`src/rtl/pwm_pkg.sv`:
```
// pwm_pkg: shared types and helpers for the PWM ramp controller.
//   state_t      controller states (IDLE, RAMP)
//   DW_DEF       default duty/step width
//   PERIOD_W_DEF default period counter width (period = 2**PERIOD_W clk)
//   clamp_step   maps a requested step of 0 to 1
package pwm_pkg;

  localparam int DW_DEF       = 8;
  localparam int PERIOD_W_DEF = 8;

  typedef enum logic {
    IDLE = 1'b0,
    RAMP = 1'b1
  } state_t;

  function automatic int unsigned clamp_step(input int unsigned step);
    return (step == 0) ? 32'd1 : step;
  endfunction

endpackage

```
`src/rtl/pwm_period_timer.sv`:
```
// pwm_period_timer: free-running PWM period timebase.
// Ports:
//   clk          system clock
//   rst_n        asynchronous active-low reset
//   wrap         combinational; high while the counter sits at its maximum,
//                so the next posedge is the wrap edge
//   period_tick  registered; high in the first cycle of each period
//                (never in the first period after reset)
module pwm_period_timer #(
  parameter int PERIOD_W = 8
) (
  input  logic clk,
  input  logic rst_n,
  output logic wrap,
  output logic period_tick
);

  logic [PERIOD_W-1:0] count;

  assign wrap = (count == {PERIOD_W{1'b1}});

  always_ff @(posedge clk or negedge rst_n) begin
    if (!rst_n) begin
      count       <= '0;
      period_tick <= 1'b0;
    end else begin
      count       <= count + PERIOD_W'(1);
      period_tick <= wrap;
    end
  end

endmodule

```
`src/rtl/pwm_ramp_ctrl.sv`:
```
// pwm_ramp_ctrl: duty-cycle sequencer for the PWM generator. Accepts
// {target, step} commands and ramps duty_out toward the target by one step
// per PWM period, updating only at period boundaries.
// Ports:
//   clk, rst_n    system clock, asynchronous active-low reset
//   cmd_valid     command present
//   cmd_ready     high in IDLE; a transfer is cmd_valid && cmd_ready
//   cmd_duty      target duty
//   cmd_step      per-period increment (0 behaves as 1)
//   duty_out      registered duty to the generator
//   period_tick   first cycle of each period
//   busy          high while ramping
//   done          one-cycle pulse when the target is reached
//   abort         only when PWM_RAMP_ABORT_EN is defined; stops a ramp
//                 in place and returns to IDLE without done
//
// state | meaning
// IDLE  | waiting for a command, cmd_ready high
// RAMP  | stepping duty_out at each wrap edge until it equals the target
module pwm_ramp_ctrl
  import pwm_pkg::*;
#(
  parameter int          DW         = DW_DEF,
  parameter int          PERIOD_W   = PERIOD_W_DEF,
  parameter int unsigned RESET_DUTY = 0
) (
  input  logic          clk,
  input  logic          rst_n,
  input  logic          cmd_valid,
  output logic          cmd_ready,
  input  logic [DW-1:0] cmd_duty,
  input  logic [DW-1:0] cmd_step,
  output logic [DW-1:0] duty_out,
  output logic          period_tick,
  output logic          busy,
`ifdef PWM_RAMP_ABORT_EN
  input  logic          abort,
`endif
  output logic          done
);

  state_t        state, state_next;
  logic [DW-1:0] duty_next, target, step, step_eff, step_val, stepped;
  logic [DW:0]   diff;
  logic          done_next, wrap, accept, up, abort_req;

`ifdef PWM_RAMP_ABORT_EN
  assign abort_req = abort;
`else
  assign abort_req = 1'b0;
`endif

  pwm_period_timer #(.PERIOD_W(PERIOD_W)) u_timer (
    .clk         (clk),
    .rst_n       (rst_n),
    .wrap        (wrap),
    .period_tick (period_tick)
  );

  assign cmd_ready = (state == IDLE);
  assign busy      = (state == RAMP);
  assign accept    = cmd_valid && cmd_ready;
  assign step_eff  = DW'(clamp_step(32'(cmd_step)));

  // The distance is taken one bit wider so it can never wrap. The stepped
  // value is only used when the distance exceeds the step, so it stays
  // strictly between duty_out and target and fits in DW bits.
  always_comb begin
    up       = (duty_out < target);
    diff     = up ? ({1'b0, target} - {1'b0, duty_out})
                  : ({1'b0, duty_out} - {1'b0, target});
    stepped  = up ? (duty_out + step) : (duty_out - step);
    step_val = (diff <= {1'b0, step}) ? target : stepped;
  end

  always_comb begin
    state_next = state;
    duty_next  = duty_out;
    done_next  = 1'b0;
    case (state)
      IDLE: begin
        if (accept) begin
          if (cmd_duty == duty_out) done_next  = 1'b1;
          else                      state_next = RAMP;
        end
      end
      RAMP: begin
        if (abort_req) begin
          state_next = IDLE;
        end else if (wrap) begin
          duty_next = step_val;
          if (step_val == target) begin
            state_next = IDLE;
            done_next  = 1'b1;
          end
        end
      end
      default: state_next = IDLE;
    endcase
  end

  always_ff @(posedge clk or negedge rst_n) begin
    if (!rst_n) begin
      state    <= IDLE;
      duty_out <= DW'(RESET_DUTY);
      done     <= 1'b0;
    end else begin
      state    <= state_next;
      duty_out <= duty_next;
      done     <= done_next;
    end
  end

  always_ff @(posedge clk or negedge rst_n) begin
    if (!rst_n) begin
      target <= DW'(RESET_DUTY);
      step   <= DW'(1);
    end else if (accept) begin
      target <= cmd_duty;
      step   <= step_eff;
    end
  end

endmodule

```
`config.mk`:
```
export PLATFORM = ihp-sg13g2
export DESIGN_NAME = pwm_ramp_ctrl
export DESIGN_NICKNAME = d
export VERILOG_FILES = /design/src/rtl/pwm_pkg.sv /design/src/rtl/pwm_period_timer.sv /design/src/rtl/pwm_ramp_ctrl.sv
export SDC_FILE = /design/constraint.sdc
export NUM_CORES = 1
export LEC_CHECK = 0
export CAP_MARGIN = 20
export CORE_ASPECT_RATIO = 1.5
export CORE_MARGIN = 30
export CORE_UTILIZATION = 32
export DETAILED_ROUTE_END_ITERATION = 8
export DONT_BUFFER_PORTS = 1
export RECOVER_POWER = 50
export SYNTH_ARGS = -nofsm -noshare
export SYNTH_HDL_FRONTEND = slang
export SYNTH_SLANG_ARGS = --single-unit
```
`constraint.sdc`:
```
create_clock -name clk -period 4.45 [get_ports clk]
set_input_delay 0.2225 -clock clk [delete_from_list [all_inputs] [get_ports clk]]
set_output_delay 0.2225 -clock clk [all_outputs]
set_load 0.005 [all_outputs]
```
# After elaboration in Yosys (flattened, before gate mapping)

Cells that the tools add are included.

Register bits after elaboration: 35
Input port bits: 19
Output and inout port bits: 12
Logic and storage cells: 35

Add/subtract/negate cells: 5
Magnitude comparators: 2
Equality and inequality tests: 3
Mux-type cells: 14
Bitwise operators: 1
Reduce and logical (&&, ||, !) cells: 3

Operators with widths:

| kind                                                          | number |
|---|---|
| 8-bit 2-to-1 mux                                              | 3 |
| 8-bit by 8-bit subtractor with 9-bit output                   | 2 |
| 8-bit == test                                                 | 2 |
| 9-bit by 8-bit less-or-equal comparator with 1-bit output     | 1 |
| 9-bit 2-to-1 mux                                              | 1 |
| 8-bit by 1-bit adder with 8-bit output, second input constant | 1 |
| 8-bit adder                                                   | 1 |
| 8-bit == test, second input constant                          | 1 |
| 8-bit zero test                                               | 1 |
| 8-bit < comparator                                            | 1 |
| 1-bit 2-to-1 mux                                              | 8 |
| 8-bit subtractor                                              | 1 |
| 1-bit one-hot mux with 2 select lines                         | 2 |
| 2-bit AND reduction                                           | 1 |
| 1-bit logical AND                                             | 1 |
| 1-bit NOT                                                     | 1 |

# Logic depth before layout (Yosys ltp)

Gate-level depths: netlist of run 1.

Word-level depth: 8
Gate-level depth with buffers: 18
Mapped depth without buffers: 13

# By module

A second synthesis of run 1 with hierarchy kept.

Cell total of the unflattened synthesis: 443
Area total of the unflattened synthesis: 5863.9 µm²

By module, submodules not included:

| module           | times used | cells an instance | area each (µm²) | seq. area each (µm²) |
|---|---|---|---|---|
| pwm_ramp_ctrl    | 1          | 416               | 5230.7          | 1273.7 |
| pwm_period_timer | 1          | 27                | 633.2           | 440.9 |

# Worst setup path before layout of run 1

OpenSTA, ideal clock, no wires.

Kind: reg-to-reg
Start: reg duty_out[3]
End: reg duty_out[0]
Library setup time: 0.118 ns
Data arrival time: 2.144 ns
Data required time: 4.332 ns
Path slack: 2.188 ns
Cell stages (with the launch flop): 18
Buffers on the path: 4
Clock period less this slack: 2.262 ns
Cells stage by stage: dfrbpq_1 > buf_8 > xnor2_1 > nand4_1 > nor3_2 > or4_1 > buf_8 > buf_16 > a21oi_2 > nor4_1 > a221oi_1 > a22oi_1 > a221oi_1 > o21ai_1 > buf_4 > mux2_1 > a22oi_1 > inv_1

Longest elaborated chain between the ends: 4
Elaborated cells on any way between the ends: 7

Ends and longest elaborated chain:

| item                                                                | line                 | source |
|---|---|---|
| start: declaration                                                  | pwm_ramp_ctrl.sv:33  | `output logic [DW-1:0] duty_out,` |
| start signal: assignment                                            | pwm_ramp_ctrl.sv:105 | `duty_out <= DW'(RESET_DUTY);` |
| start signal: assignment                                            | pwm_ramp_ctrl.sv:109 | `duty_out <= duty_next;` |
| 8-bit by 8-bit subtractor with 9-bit output (tied with other cells) | pwm_ramp_ctrl.sv:71  | `: ({1'b0, duty_out} - {1'b0, target});` |
| 9-bit 2-to-1 mux                                                    | pwm_ramp_ctrl.sv:70  | `diff = up ? ({1'b0, target} - {1'b0, duty_out})` |
| 9-bit by 8-bit less-or-equal comparator with 1-bit output           | pwm_ramp_ctrl.sv:73  | `step_val = (diff <= {1'b0, step}) ? target : stepped;` |
| 8-bit 2-to-1 mux *                                                  | pwm_ramp_ctrl.sv:73  |  |

Mark *: on every way between the ends. The rest lies on a longest branch, timed or not.
A chain may end at the register's enable or synchronous reset.

# Worst setup path in the final report of run 1

Start: reg duty_out[1]
End: reg duty_out[0]

Same word-level chain as after synthesis.

==> impl_metrics.toml, run 1 <==
[synth]
yosys-top-cells-area = "dfrbpq_1 30%, o21ai_1 7.4%, nand2_1 7.1%"
synth_nets = 442
post-synth-top-count-cell = "nand2_1"
netlist_area_sq_um = 5630
ys_seq_area_share_pct = 30.5
synth.largest_area_cell = "dfrbpq_1"
synth_commonest_cells = "55 x nand2_1, 46 x o21ai_1, 35 x dfrbpq_1"
synth_warnings = 1
yosys_register_bits = 35
synth.top_cell.area_share_pct = 30.5
avgSynthCellArea_sq_um = 13.3
synth-main-ff-cell = "dfrbpq_1"
synth_cells = 423
synth_cell_types = 35

[power_and_ir_drop]
max-vdd-ir-drop_v = 0.00242
p_sw_mw = 0.149
fin_total_pwr_mw = 0.760
seq_power_share_pct = 56.9
p_leak_nw = 734
pwr-share-comb_pct = 10.9
pwr-share-clk_pct = 32.1
powerDensity_nw_per_um2 = 134
power_switching_share_pct = 19.6
p_int_mw = 0.611

[global_routing]
grt_util_all_layers_pct = 4.73
grt_pass1_vias = 2881
grt_pass1_wl_um = 19900
antenna_found_initial = 0
overflow = 0
grt_max_degree = 36

[sta]
setup_viol = 0
clock_skew_ns = 0.00558
fin_crit_sh_pct = 71.7
fmax_ghz = 0.314
fin_setup_tns_ns = 0
rsz0062_at_grt = "false"
hold_viol = 0
hold-worst-slack_ns = 0.148
min_period_ns = 3.19
drv_slew = 0
maxSlewHeadroom_pct = 84.9
drv_fanout = 0
worst_pin_slew_ns = 0.379

[clocking]
clkTransAtPathRegs_ns = 0.03
cts_tree = "done"
cts_max_path_buffers = 2
clock-sinks = 35
insertion_delay_ns = 0.17
h-tree-depth = 3
cts-root-buf = "buf_8"
numCtsBuffers = 9
holdBufCountCts = 0
post-cts-setup-buffers = 0
cts_resized = 0

[placed_design]
dp.cells = 414
dp_hpwl_um = 10500
port_buffers = 0
routabilityCongestion = 0.483
place_area_sq_um = 5430

[setup_path]
crit_type = "reg -> reg"
r2r-start = "duty_out[1]"
cp_max_fo = 8
cp-start-kind = "flop"
required_ns = 4.50
worstPathArrival_ns = 3.24
crit_path_start = "duty_out[1]"
r2r_slack_ns = 1.26
path_cells = "buf_1 > nand2b_1 > o21ai_1 > or4_1 > nand4_1 > buf_1 > and3_1 > nor4_1 > a221oi_1 > a22oi_1 > a221oi_1 > o21ai_1 > buf_1 > mux2_1 > a22oi_1 > inv_1"
critical-path-max-stage-delay_ns = 0.33
end_kind = "flop"
worst-path-buf-inv = 4
cp_slowest_cell = "nand4_1"
crit_family = "simple AND/OR/NAND/NOR gates"
critPathMostFrequentCell = "buf_1"

[floorplanning]
num_tap_cells = 0
start_util_pct = 32.8
rows = 42
core-area_sq_um = 17100
die_w_um = 168
fp.dieArea_sq_um = 37400
dieHeight_um = 222
io_pins = 31

[job]
max_cap_violations = 0

[min_path]
hp-class = "in -> async"

[final_layout]
finalNetCount = 444
instances_no_fill = 428
drive_gt1_share_pct = 3.50
antenna_cells = 0
fillCellCount = 1162
syn_to_final_growth_pct = 0.612
postLayoutCellArea_sq_um = 5660

[routing]
drt_first_pass_iters = 4
vias = 3101
finalWirelength_um = 13000
wire_per_inst_um = 30.3
ant_nets = 0
drtIter0Drc = 266
avgViaCountPerCell = 7.25
drcViolationCount = 0

[outcome]
status = "finished clean"
-- per-layer routing --
layer   track usage, %  routed length, um  part of all wire, %
Metal2            14.3               7250                   56
Metal3            5.36               4350                   34
Metal4           0.438               1320                   10
Metal5               0                 42                 0.32
-- flip-flops by register name, indices dropped and copies added (netlist names) --
register,count
done,1
busy,1
target,8
duty_out,8
u_timer.count,8
step,8
u_timer.period_tick,1
-- metrics by stage --
step / worst slack (ns) / util [%]
floorplan: 2.19 / -
global placement: 1.40 / 31.6
detailed placement: 1.31 / 31.6
CTS: 1.29 / 33.0
global route: 1.02 / 33.0
finish: 1.26 / 33.0
-- worst paths after layout --
check,end,depth (start not counted)
max,duty_out[0],16
min in group clk,step[6],2
min reg2reg,u_timer.count[7],1
max reg2reg,duty_out[0],16
min,step[0],0
max in group asynchronous,u_timer.period_tick,0
-- placed cells by master (no fill, tap or decap), drive strengths merged, types with 3 or more instances in the layout --
master,n
nand2,55
nor4,11
a221oi,7
a21o,7
and3,4
xor2,13
nand3,12
nor2b,17
a21oi,33
or2,4
nor3,13
xnor2,21
mux2,14
or4,4
dfrbpq,35
a22oi,14
nor2,22
and2,5
nand2b,13
o21ai,46
nand4,11
or3,3
inv,29
buf,31
-- power by group through the flow --
stage / clock network (mW) / registers, mW / logic, mW
2_1_floorplan: 0 / 0.431 / 0.0735
3_3_place_gp: 0 / 0.436 / 0.0809
3_5_place_dp: 0 / 0.436 / 0.0820
4_1_cts: 0.251 / 0.433 / 0.0825
5_1_grt: 0.265 / 0.433 / 0.0911
6_report: 0.244 / 0.433 / 0.0832
-- logic make-up after synthesis --
kind of cell / count (synthesis) / share of synthesized area (%)
AO/OA/AOI/OAI: 107 / 19.0
XOR/XNOR: 34 / 8.77
buffers and inverters: 55 / 8.80
flip-flops: 35 / 30.5
multiplexers: 14 / 4.51
AND/OR/NAND/NOR: 178 / 28.5
-- final cells by class --
cell class                 count  area [sq um]  share of cell area [%]
multi-input combinational    333          3420                    60.4
sequential                    35          1710                    30.3
clock buffer                   9           212                    3.75
timing repair buffer          22           160                    2.82
inverter                      24           131                    2.31
clock inverter                 5          27.2                   0.480
Power figures use the tool's default switching activity.
==> run 2, diff against run 1 <==
==> constraint.sdc (replaced) <==
create_clock -name clk -period 2.7 [get_ports clk]
set_input_delay 0.135 -clock clk [delete_from_list [all_inputs] [get_ports clk]]
set_output_delay 0.135 -clock clk [all_outputs]
set_load 0.005 [all_outputs]
==> run 2 against run 1 <==
Compared with the run above: clock power grew 65%; sequential share of layout area down 1.4 points; utilization grew 1.8 points; combinational power is 79% higher; critical path type unchanged; non-clock buffer count up 35; largest cell class unchanged; setup slack worse by 1.1 ns.
==> impl_metrics.toml, run 2 (synthesis results as in run 1) <==
[sta]
fmax_ghz = 0.391
hold_viol = 0
min_period_ns = 2.56
setup_viol = 0
fin_ws_ns = 0.141
worst_pin_slew_ns = 0.514
clock_skew_ns = 0.00455
hold-worst-slack_ns = 0.0584
drv_slew = 0
maxSlewHeadroom_pct = 79.5
rsz0062_at_grt = "true"
fin_crit_sh_pct = 94.8
drv_fanout = 0

[clocking]
cts-root-buf = "buf_8"
insertion_delay_ns = 0.17
clock-sinks = 35
numCtsBuffers = 9
holdBufCountCts = 0
clkTransAtPathRegs_ns = 0.03
cts_tree = "done"
h-tree-depth = 3
cts_max_path_buffers = 2

[final_layout]
postLayoutCellArea_sq_um = 5970
fillCellCount = 1173
instances_no_fill = 463
drive_gt1_share_pct = 6.48
finalNetCount = 479
mostFrequentLayoutCell = "nand2_1"
syn_to_final_growth_pct = 6.03
layout_common_cells = "55 x nand2_1, 49 x buf_1, 46 x o21ai_1, 31 x dfrbpq_1, 30 x a21oi_1"
antenna_cells = 0

[outcome]
status = "finished clean"

[placed_design]
pre_cts_slack_ns = -0.0272
port_buffers = 0
dp_hpwl_um = 10700
routabilityCongestion = 0.481
dp.cells = 434
place_area_sq_um = 5580

[floorplanning]
dieHeight_um = 222
start_util_pct = 32.8
io_pins = 31
fp.dieArea_sq_um = 37400
die_w_um = 168
rows = 42
core-area_sq_um = 17100
num_tap_cells = 0

[setup_path]
cp_max_fo = 8
cp-start-kind = "flop"
critical_path_depth = 18
reg2reg_depth = 18
critical-path-max-stage-delay_ns = 0.21
crit_family = "compound AO/OA/AOI/OAI gates"
crit_type = "reg -> reg"
required_ns = 2.75
path_cells = "nand2b_2 > o21ai_1 > buf_1 > or4_1 > nand4_1 > buf_1 > buf_2 > a22oi_1 > a21o_1 > xor2_1 > a21oi_1 > a221oi_1 > o21ai_1 > buf_2 > buf_2 > buf_1 > o21ai_1 > a21oi_1"
worst-path-buf-inv = 6
cp_slowest_cell = "dfrbpq_2"
end_kind = "flop"
worstPathArrival_ns = 2.61

[global_routing]
grt_pass1_wl_um = 20100
overflow = 0
use_metal2_pct = 14.1
grt_util_all_layers_pct = 4.77
grt_max_degree = 36
grt_pass1_vias = 2916
grtUsagemetal4_pct = 0.802
antenna_found_initial = 0
metal3_usage_pct = 5.41
busiest_layer = "Metal2"

[power_and_ir_drop]
pwr-share-comb_pct = 11.8
p_int_mw = 1.02
p_leak_nw = 715
max-vdd-ir-drop_v = 0.00212
p_sw_mw = 0.250
seq_power_share_pct = 56.4
pwr-share-clk_pct = 31.8
power_switching_share_pct = 19.7
powerDensity_nw_per_um2 = 212

[routing]
drcViolationCount = 0
finalWirelength_um = 13300
drt_first_pass_iters = 4
ant_nets = 0
vias = 3235
wire_per_inst_um = 28.8
drtIter0Drc = 228
avgViaCountPerCell = 6.99

[min_path]
hp-class = "in -> async"

[job]
max_cap_violations = 0
[run 2: cell count changes in the layout (fill, tap and decap cells not counted), sizes merged]
cell and change:
buf +35
[run 2: path summary, 6_finish.rpt]
path	startpoint	to	slack (ns)
max in group asynchronous	rst_n	busy	2.59
worst max register to register	duty_out[1]	duty_out[4]	0.14
worst max-delay path	duty_out[1]	duty_out[4]	0.14
worst min register to register	u_timer.count[3]	u_timer.count[3]	0.28
worst min-delay path	rst_n	step[1]	0.06
min in group clk	cmd_step[5]	step[5]	0.06
[run 2: routing by layer]
metal	part of all wire (%)	vias up	wire length (um)
Metal1	-	1578	-
Metal2	55	1499	7340
Metal3	34	156	4490
Metal4	11	2	1500
Metal5	0	-	0
[run 2: metrics by stage]
| stage | util (%) | TNS, ns | total power [mW] |
|---|---|---|---|
| after floorplan | - | 0 | 0.832 |
| after global placement | 32.5 | 0 | 0.856 |
| after detailed placement | 32.5 | -0.0272 | 0.859 |
| after CTS | 34.1 | 0 | 1.26 |
| after global routing | 34.8 | -0.0333 | 1.31 |
| final | 34.8 | 0 | 1.27 |
[run 2: power by group through the flow]
stage	Clock, mW	Sequential [mW]	Combinational [mW]
final	0.403	0.714	0.149
after global placement	0	0.718	0.138
after CTS	0.408	0.713	0.142
after detailed placement	0	0.718	0.140
after global routing	0.432	0.715	0.163
after floorplan	0	0.711	0.121
[run 2: cell type report]
| cell class | instances | area (sq um) | share of cell area (%) |
|---|---|---|---|
| clock buffer | 9 | 212 | 3.56 |
| inverter | 24 | 131 | 2.19 |
| clock inverter | 5 | 27.2 | 0.456 |
| sequential | 35 | 1720 | 28.8 |
| multi-input combinational | 333 | 3440 | 57.6 |
| timing repair buffer | 57 | 439 | 7.36 |
[run 2: what timing repair did]
| action | in CTS | in global routing |
|---|---|---|
| setup buffers | 2 | 13 |
| endpoints found under the setup margin | 2 | 10 |
| resized for setup | 0 | 10 |
| pin swaps | 0 | 13 |
==> run 3, diff against run 2 <==
--- a/config.mk
+++ b/config.mk
@@ -11,6 +11,7 @@
 export CORE_UTILIZATION = 32
 export DETAILED_ROUTE_END_ITERATION = 8
 export DONT_BUFFER_PORTS = 1
+export PLACE_DENSITY = 0.56
 export RECOVER_POWER = 50
 export SYNTH_ARGS = -nofsm -noshare
 export SYNTH_HDL_FRONTEND = slang
==> run 3 against run 2 <==
Compared with the run above: largest cell class unchanged; wire length is essentially flat; clock-buffer cell count is the same; register-to-register slack is essentially flat; clock skew is essentially flat; maximum frequency is essentially flat; utilization shrank 0.32 points; power grew 0.30%; first-iteration DRC count shrank 16%; non-clock buffer count shrank 5.
==> impl_metrics.toml, run 3 (synthesis results as in run 1) <==
[floorplanning]
core-area_sq_um = 17100
dieHeight_um = 222
die_w_um = 168
fp.dieArea_sq_um = 37400
num_tap_cells = 0
rows = 42
start_util_pct = 32.8
io_pins = 31

[setup_path]
worstPathArrival_ns = 2.60
end_kind = "flop"
path_cells = "xnor2_1 > nand4_1 > buf_1 > nor3_2 > or4_1 > buf_8 > buf_1 > nand4_1 > a221oi_1 > a21oi_1 > o21ai_1 > a21oi_1 > xnor2_1 > nand2_1 > o21ai_1 > a22oi_1"
cp-start-kind = "flop"
crit_type = "reg -> reg"
reg2reg_depth = 16
cp_max_fo = 8
cp_slowest_cell = "dfrbpq_1"
required_ns = 2.74
critical-path-max-stage-delay_ns = 0.25

[sta]
fin_setup_tns_ns = 0
min_period_ns = 2.56
worst_pin_slew_ns = 0.575
fin_crit_sh_pct = 94.8
fin_ws_ns = 0.141
maxSlewHeadroom_pct = 77.0
drv_fanout = 0
clock_skew_ns = 0.00419
drv_slew = 0
fmax_ghz = 0.391
hold_viol = 0
setup_viol = 0

[global_routing]
antenna_found_initial = 0
grt_pass1_vias = 2922
grt_pass1_wl_um = 20100
overflow = 0
grt_util_all_layers_pct = 4.83
grt_max_degree = 36

[placed_design]
dp_hpwl_um = 10700
port_buffers = 0
routabilityCongestion = 0.491
pre_cts_slack_ns = 0.129

[final_layout]
finalNetCount = 474
mostFrequentLayoutCell = "nand2_1"
syn_to_final_growth_pct = 5.06
final_util_pct = 34.5
antenna_cells = 0
drive_gt1_share_pct = 5.02
layout_common_cells = "55 x nand2_1, 48 x buf_1, 46 x o21ai_1, 33 x dfrbpq_1, 31 x a21oi_1"

[routing]
ant_nets = 0
avgViaCountPerCell = 6.85
vias = 3136
wire_per_inst_um = 29.1
drtIter0Drc = 191
drt_first_pass_iters = 4
drcViolationCount = 0
finalWirelength_um = 13300

[clocking]
clkTransAtPathRegs_ns = 0.03
holdBufCountCts = 0
clock-sinks = 35
cts_max_path_buffers = 2
insertion_delay_ns = 0.17
numCtsBuffers = 9
h-tree-depth = 3
cts-root-buf = "buf_8"
cts_tree = "done"

[min_path]
whs_path_depth = 2
hp-class = "in -> reg"

[job]
max_cap_violations = 0

[power_and_ir_drop]
p_leak_nw = 722
powerDensity_nw_per_um2 = 215
max-vdd-ir-drop_v = 0.00290

[outcome]
status = "finished clean"
[run 3: what timing repair did]
action,4_1_cts,5_1_grt
gates resized for setup,0,5
endpoints found under the setup margin,0,10
setup buffers,0,11
[run 3: final timing paths]
kind                                   from                to  slack (ns)
max                               target[4]       duty_out[5]        0.14
min                             cmd_step[4]           step[4]        0.05
max reg2reg                       target[4]       duty_out[5]        0.14
min reg2reg                u_timer.count[7]  u_timer.count[7]        0.28
max in group asynchronous             rst_n  u_timer.count[4]        2.60
min in group asynchronous             rst_n       duty_out[2]        0.06
[run 3: area by class of cell]
class,instances,area [sq um]
fillers,1149,11200
flip-flops and latches,35,1720
clock inverters,5,27.2
clock buffers,9,212
repair buffers,52,399
multi-input cells,333,3430
inverters,24,131
[run 3: power breakdown]
part / switching [mW] / total (mW) / internal, mW
registers: 0.0118 / 0.713 / 0.702
logic: 0.0844 / 0.147 / 0.0630
clock network: 0.159 / 0.409 / 0.250
[run 3: critical path, delay by kind of cell (launching register included)]
| family | cells | cell delay, ns |
|---|---|---|
| xor+xnor | 2 | 0.30 |
| buf+inv | 3 | 0.34 |
| compound gates | 6 | 0.85 |
| flops | 1 | 0.25 |
| simple gates | 5 | 0.69 |
[run 3: through the flow]
| stage | power (mW) | cell area (sq um) | hold slack [ns] | instances |
|---|---|---|---|---|
| 5_1_grt | 1.32 | 5910 | 0.0357 | 458 |
| 3_3_place_gp | 0.859 | 5580 | 0.235 | 433 |
| 2_1_floorplan | 0.832 | 5630 | 0.231 | 423 |
| 6_report | 1.27 | 5910 | 0.0534 | 458 |
| 4_1_cts | 1.27 | 5820 | 0.0438 | 447 |
| 3_5_place_dp | 0.860 | 5580 | 0.236 | 433 |
[run 3: per-layer routing]
| metal | part of all wire [%] | up-vias | wire length [um] | global-route usage [%] |
|---|---|---|---|---|
| Metal4 | 10 | 2 | 1360 | 0.486 |
| Metal1 | - | 1566 | - | - |
| Metal5 | 0.067 | - | 9 | 0 |
| Metal3 | 37 | 127 | 4980 | 6.31 |
| Metal2 | 52 | 1441 | 6990 | 13.5 |
